$ cat src/rtl/bus_gnrtr_n_rbtr_if.sv
// Driver-side bundle of the bus generator/arbiter: FIFO status and head packets in, pop/push strobes and delivered packets out.
interface bus_gnrtr_n_rbtr_if #(
  parameter int bits    = 1,
  parameter int drvrs   = 4,
  parameter int pckg_sz = 16
);
  logic [bits-1:0][drvrs-1:0]              pndng;
  logic [bits-1:0][drvrs-1:0][pckg_sz-1:0] D_pop;
  logic [bits-1:0][drvrs-1:0]              pop;
  logic [bits-1:0][drvrs-1:0]              push;
  logic [bits-1:0][drvrs-1:0][pckg_sz-1:0] D_push;

  modport master (output pndng, D_pop, input pop, push, D_push);
  modport slave  (input pndng, D_pop, output pop, push, D_push);
endinterface

$ cat src/rtl/bus_gnrtr_n_rbtr.sv
// Per-bus round-robin arbiter: pops one packet from the winning driver FIFO and delivers it by destination ID.
// Macro BUS_BROADCAST_EN enables delivery of the broadcast ID to every driver except the source.
module bus_gnrtr_n_rbtr #(
  parameter int         bits      = 1,
  parameter int         drvrs     = 4,
  parameter int         pckg_sz   = 16,
  parameter logic [7:0] broadcast = 8'hFF
) (
  input  logic              clk,
  input  logic              reset,
  bus_gnrtr_n_rbtr_if.slave bus
);
  localparam int PW = (drvrs > 1) ? $clog2(drvrs) : 1;

  typedef enum logic [1:0] {IDLE, POP, PUSH, GAP} state_t;

  state_t             st  [bits];
  logic [PW-1:0]      ptr [bits];
  logic [pckg_sz-1:0] pkt [bits];
`ifdef BUS_BROADCAST_EN
  logic [PW-1:0]      src [bits];
`endif
  logic [bits-1:0][drvrs-1:0]              pop_q;
  logic [bits-1:0][drvrs-1:0]              push_q;
  logic [bits-1:0][drvrs-1:0][pckg_sz-1:0] dpush_q;

  // First pending driver at or above the pointer, wrapping around.
  function automatic logic [PW-1:0] pick(input logic [drvrs-1:0] req, input logic [PW-1:0] p);
    logic [PW-1:0] w;
    logic          found;
    int            idx;
    w     = '0;
    found = 1'b0;
    for (int k = 0; k < drvrs; k++) begin
      idx = (int'(p) + k) % drvrs;
      if (!found && req[idx]) begin
        w     = PW'(idx);
        found = 1'b1;
      end
    end
    return w;
  endfunction

  function automatic logic [PW-1:0] nxt(input logic [PW-1:0] w);
    return PW'((int'(w) + 1) % drvrs);
  endfunction

  function automatic logic [drvrs-1:0] onehot(input logic [PW-1:0] w);
    logic [drvrs-1:0] v;
    for (int i = 0; i < drvrs; i++) v[i] = (int'(w) == i);
    return v;
  endfunction

`ifdef BUS_BROADCAST_EN
  function automatic logic hit(input logic [7:0] d, input logic [PW-1:0] s, input int i);
    if (d == broadcast) return (i != int'(s));
    return (int'(d) < drvrs) && (int'(d) == i);
  endfunction
`else
  // Broadcast ID is just another invalid destination here.
  function automatic logic hit(input logic [7:0] d, input int i);
    return (d != broadcast) && (int'(d) < drvrs) && (int'(d) == i);
  endfunction
`endif

  always_ff @(posedge clk or negedge reset) begin
    if (!reset) begin
      for (int b = 0; b < bits; b++) begin
        st[b]  <= IDLE;
        ptr[b] <= '0;
        pkt[b] <= '0;
`ifdef BUS_BROADCAST_EN
        src[b] <= '0;
`endif
      end
      pop_q   <= '0;
      push_q  <= '0;
      dpush_q <= '0;
    end else begin
      for (int b = 0; b < bits; b++) begin
        case (st[b])
          // Grant: latch winner's head packet and strobe its FIFO pop.
          IDLE: begin
            if (|bus.pndng[b]) begin
              pkt[b]   <= bus.D_pop[b][pick(bus.pndng[b], ptr[b])];
`ifdef BUS_BROADCAST_EN
              src[b]   <= pick(bus.pndng[b], ptr[b]);
`endif
              pop_q[b] <= onehot(pick(bus.pndng[b], ptr[b]));
              ptr[b]   <= nxt(pick(bus.pndng[b], ptr[b]));
              st[b]    <= POP;
            end
          end
          // Deliver: decode destination, packet goes out on every lane.
          POP: begin
            pop_q[b] <= '0;
            for (int i = 0; i < drvrs; i++) begin
`ifdef BUS_BROADCAST_EN
              push_q[b][i] <= hit(pkt[b][pckg_sz-1 -: 8], src[b], i);
`else
              push_q[b][i] <= hit(pkt[b][pckg_sz-1 -: 8], i);
`endif
              dpush_q[b][i] <= pkt[b];
            end
            st[b] <= PUSH;
          end
          PUSH: begin
            push_q[b] <= '0;
            st[b]     <= GAP;
          end
          // Idle cycle lets the FIFO's pndng reflect the pop before re-arbitrating.
          GAP:     st[b] <= IDLE;
          default: st[b] <= IDLE;
        endcase
      end
    end
  end

  assign bus.pop    = pop_q;
  assign bus.push   = push_q;
  assign bus.D_push = dpush_q;
endmodule

$ cat src/flat_wrapper.sv
// flat-port wrapper written by rule: the top's interface ports become plain ports
module bus_gnrtr_n_rbtr_flat 
#(
  parameter int         bits      = 1,
  parameter int         drvrs     = 4,
  parameter int         pckg_sz   = 16,
  parameter logic [7:0] broadcast = 8'hFF
)
  (clk, reset, bus_pndng, bus_D_pop, bus_pop, bus_push, bus_D_push);
  bus_gnrtr_n_rbtr_if #(.bits(bits), .drvrs(drvrs), .pckg_sz(pckg_sz)) bus_i ();
  input  logic clk;
  input  logic reset;
  input wire logic [$bits(bus_i.pndng)-1:0] bus_pndng;
  input wire logic [$bits(bus_i.D_pop)-1:0] bus_D_pop;
  output wire logic [$bits(bus_i.pop)-1:0] bus_pop;
  output wire logic [$bits(bus_i.push)-1:0] bus_push;
  output wire logic [$bits(bus_i.D_push)-1:0] bus_D_push;
  assign bus_i.pndng = bus_pndng;
  assign bus_i.D_pop = bus_D_pop;
  assign bus_pop = bus_i.pop;
  assign bus_push = bus_i.push;
  assign bus_D_push = bus_i.D_push;
  bus_gnrtr_n_rbtr #(.bits(bits), .drvrs(drvrs), .pckg_sz(pckg_sz), .broadcast(broadcast)) u_core (.clk(clk), .reset(reset), .bus(bus_i));
endmodule
$ cat config.mk
export PLATFORM = ihp-sg13g2
export DESIGN_NAME = bus_gnrtr_n_rbtr_flat
export DESIGN_NICKNAME = d
export VERILOG_FILES = /design/src/rtl/bus_gnrtr_n_rbtr_if.sv /design/src/rtl/bus_gnrtr_n_rbtr.sv /design/src/flat_wrapper.sv
export SDC_FILE = /design/constraint.sdc
export NUM_CORES = 1
export LEC_CHECK = 0
export BUFFER_PORTS_ARGS = -buffer_cell sg13g2_buf_4
export CAP_MARGIN = 20
export CORE_MARGIN = 20
export CORE_UTILIZATION = 49
export DETAILED_ROUTE_END_ITERATION = 12
export PLACE_DENSITY_LB_ADDON = 0.12
export SLEW_MARGIN = 20
export SYNTH_ARGS = -nofsm -noshare
export SYNTH_HDL_FRONTEND = slang
export SYNTH_SLANG_ARGS = --single-unit
$ cat constraint.sdc
create_clock -name clk -period 1.3 [get_ports clk]
set_input_delay 0 -clock clk [delete_from_list [all_inputs] [get_ports clk]]
set_output_delay 0 -clock clk [all_outputs]
set_load 0.05 [all_outputs]
==> impl_results.md <==
- Fin. max-slew vios: 0
- Hold Crit Depth: 4
- Synth Warn #: 1
- Setup Skew: 8.97 ps
- Register bit total from synthesis: 44
- PwrDens: 1180 nW/um2
- Port Buffer Count: 141
- Core Footprint: 9950 um2
- Measured slew at the worst slew-check pin: 300 ps
- Area of the mapped netlist: 5060 um2
- F_max: 0.795 GHz
- Initial core utilization: 50.8%
- Max-fanout violation count: 0
- Worst Setup Slack, final: 41.5 ps
- Global-route wire length before repair: 19400 um
- Final Hold Viols: 0
- DR pass1 iterations: 4
- Final Cell Area: 7020 um2
- Seq pwr share: 35.7%
- Initial antenna violation count: 0
- RSZ-0062 raised after global routing: true
- Top post-synthesis cells by area: dfrbpq_1 (43%), mux2_1 (11%), buf_1 (8.0%)
- Clk sinks: 44
- Drt total wl: 12900 um
- Worst Path Max Fanout: 8
- Switch share: 42.4%
- Metal3 Wirelength: 5170 um
- Reg-to-Reg End: u_core.pkt[0]
- Final Wtd Congestion: 0.520
- WP data arrival: 1380 ps
- DRT Metal2 WL: 7330 um
- Share of total power in combinational logic: 57.2%
- Wire length per cell: 28.1 um
- CTS clk-pin slew, worst paths: 50 ps
- Nets: 528
- Status: finished, final reports clean
- WP data required: 1420 ps
- WHS Endpoint: u_core.pkt[9]
- Largest net degree at the start of global routing: 9
- Synth Instances: 334
- Max-cap viol count: 0
- Vias/cell: 5.65
- Worst-Skew Late Latency: 230 ps
- Die Width: 142 um
- Routed Metal4 length: 419 um
- Cell-internal power: 4.77 mW
- Layout fillers: 492
- DP HPWL: 10800 um
- Syn Area/Cell: 15.2 um2
- Sw power: 3.51 mW
- TritonCTS clock tree: built
- CTS root buf: buf_4
- Net Count, Synth: 404
- Worst R2R Path Depth: 6
- TritonCTS Buffers: 9
- Yosys cell types: 29
- Synth Flop Type: dfrbpq_1
- Syn-to-layout area delta: 38.7%
- Gr ovfl total: 0
- Die height: 142 um
- Critical path class: flop to flop
- Lkg Pwr: 240 nW
- Longest Clk Path Bufs: 2
- Minimum clock period: 1260 ps
- Clock Power Share: 7.1%
- Antenna Violating Nets Remaining: 0
- Endpoints failing setup: 0
- Rel. slew slack: 88.0%
- Post-synthesis sequential area ratio: 42.6%
- Remaining DRCs: 0
- Startpoint types: flop
- Vias in the first global route: 2734
- R2R Setup Slk: 40 ps
- Top Ports: 142
- Rows: 26
- H-tree Lvls: 3
- Worst VDD drop: 10.6 mV
- Final period util: 96.8%
- Area leader, netlist: dfrbpq_1
- Worst Hold Launch: bus_D_pop[9]
- Commonest non-fill, non-tap cell in the layout: buf_4
- Die area: 20100 um2
- Worst reg2reg startpoint: u_core.ptr[1]
- Area share of the largest cell type after synthesis: 42.6%
- Dpl cell area: 6790 um2
- Min-Delay Path Class: primary input to flop
- Fraction of final layout cells sized beyond drive strength 1: 35.4%
- Overall Global Routing Usage: 8.86%
- Routed vias: 2600
- Well-Tap Cells: 0
- CP Capture Type: flop
- Initial DRC Count: 162
- Diode count: 0
- Most frequent cells in the layout: buf_4 (153), nor2_1 (45), dfrbpq_1 (42)
- Worst slack, placed: -20.9 ps
[state kept, by name, summed over array words and instances (netlist names)]
register           count
u_core.st              2
u_core.bus.pop         4
u_core.bus.push        4
u_core.pkt            16
u_core.bus.D_push     16
u_core.ptr             2
[power by group through the flow]
stage	Sequential [mW]	Clock [mW]	Combinational, mW
final	2.96	0.584	4.74
after CTS	2.96	0.597	4.73
after global placement	2.95	0	4.63
after floorplan	3.28	0	2.97
after global routing	3.01	0.647	5.02
after detailed placement	2.98	0	4.71
[how the worst max path moves through the flow]
stage | start | endpoint | slack, ps | cells after the start
floorplan | u_core.ptr[1] | u_core.pkt[5] | 120 | 7
global route | u_core.ptr[1] | u_core.pkt[5] | -10 | 6
CTS | u_core.ptr[0] | u_core.pkt[10] | 9 | 7
global placement | u_core.ptr[1] | u_core.pkt[6] | 40 | 6
finish | u_core.ptr[1] | u_core.pkt[0] | 40 | 6
detailed placement | u_core.ptr[1] | u_core.pkt[14] | -20 | 6
[cells in the mapped netlist, types with 2 or more instances]
| master | n |
|---|---|
| buf_8 | 2 |
| nand3b_1 | 2 |
| or2_1 | 2 |
| a21oi_1 | 31 |
| and2_1 | 2 |
| buf_2 | 6 |
| nand2b_1 | 11 |
| buf_4 | 2 |
| xnor2_1 | 2 |
| nand2_1 | 32 |
| dfrbpq_1 | 44 |
| buf_1 | 56 |
| mux2_1 | 31 |
| nor2b_1 | 5 |
| a221oi_1 | 13 |
| inv_1 | 7 |
| a21o_1 | 18 |
| nor2_1 | 45 |
| nor4_1 | 2 |
| o21ai_1 | 12 |
[worst max-delay path, cell delays in order, from the launching register on]
cell      delay, ps
dfrbpq_2        220
buf_8           100
o21ai_1          70
a221oi_1        260
buf_4           210
mux2_1          180
a21o_1          120
[final cells by class]
class / instances / area, um2 / area share (%)
Clock inverter: 4 / 21.8 / 0.310
Clock buffer: 9 / 131 / 1.86
Inverter: 7 / 38.1 / 0.543
Sequential cell: 44 / 2160 / 30.8
Timing Repair Buffer: 180 / 2380 / 33.9
Multi-Input combinational cell: 216 / 2290 / 32.6
[per-stage QoR]
| step | setup TNS (ps) | total power [mW] | utilization (%) | cells | hold slack (ps) |
|---|---|---|---|---|---|
| floorplan | 0 | 6.25 | - | 334 | 97.0 |
| global placement | 0 | 7.58 | 68.2 | 442 | 207 |
| detailed placement | -45.4 | 7.69 | 68.2 | 442 | 206 |
| CTS | 0 | 8.28 | 70.0 | 456 | 2.20 |
| global route | -36.4 | 8.68 | 70.5 | 460 | 4.51 |
| finish | 0 | 8.28 | 70.5 | 460 | 13.0 |
[routing by layer]
metal / part of all wire (%) / vias to the layer above / track usage [%]
Metal1: - / 1373 / -
Metal2: 57 / 1161 / 24.2
Metal3: 40 / 66 / 12.6
Metal4: 3.2 / 0 / 0.142
Metal5: 0 / - / 0
[timing repair]
item                                    CTS  global route
hold buffers                              1             0
pin swaps                                 0             3
hold endpoints to repair                  1             0
endpoints found under the setup margin    6            16
gates resized for setup                   1             6
gates cloned                              0             0
setup buffers                             0             4
[cells by family after synthesis]
logic type | after synthesis | share of synthesized area (%)
AOI/OAI and AO/OA | 75 | 16.2
xor gates and xnor gates | 2 | 0.574
buffers and inverters | 74 | 12.3
DFF | 44 | 42.6
muxes | 31 | 11.1
and+or+nand+nor | 108 | 17.3
No activity file was read; power rests on OpenSTA's default activity.
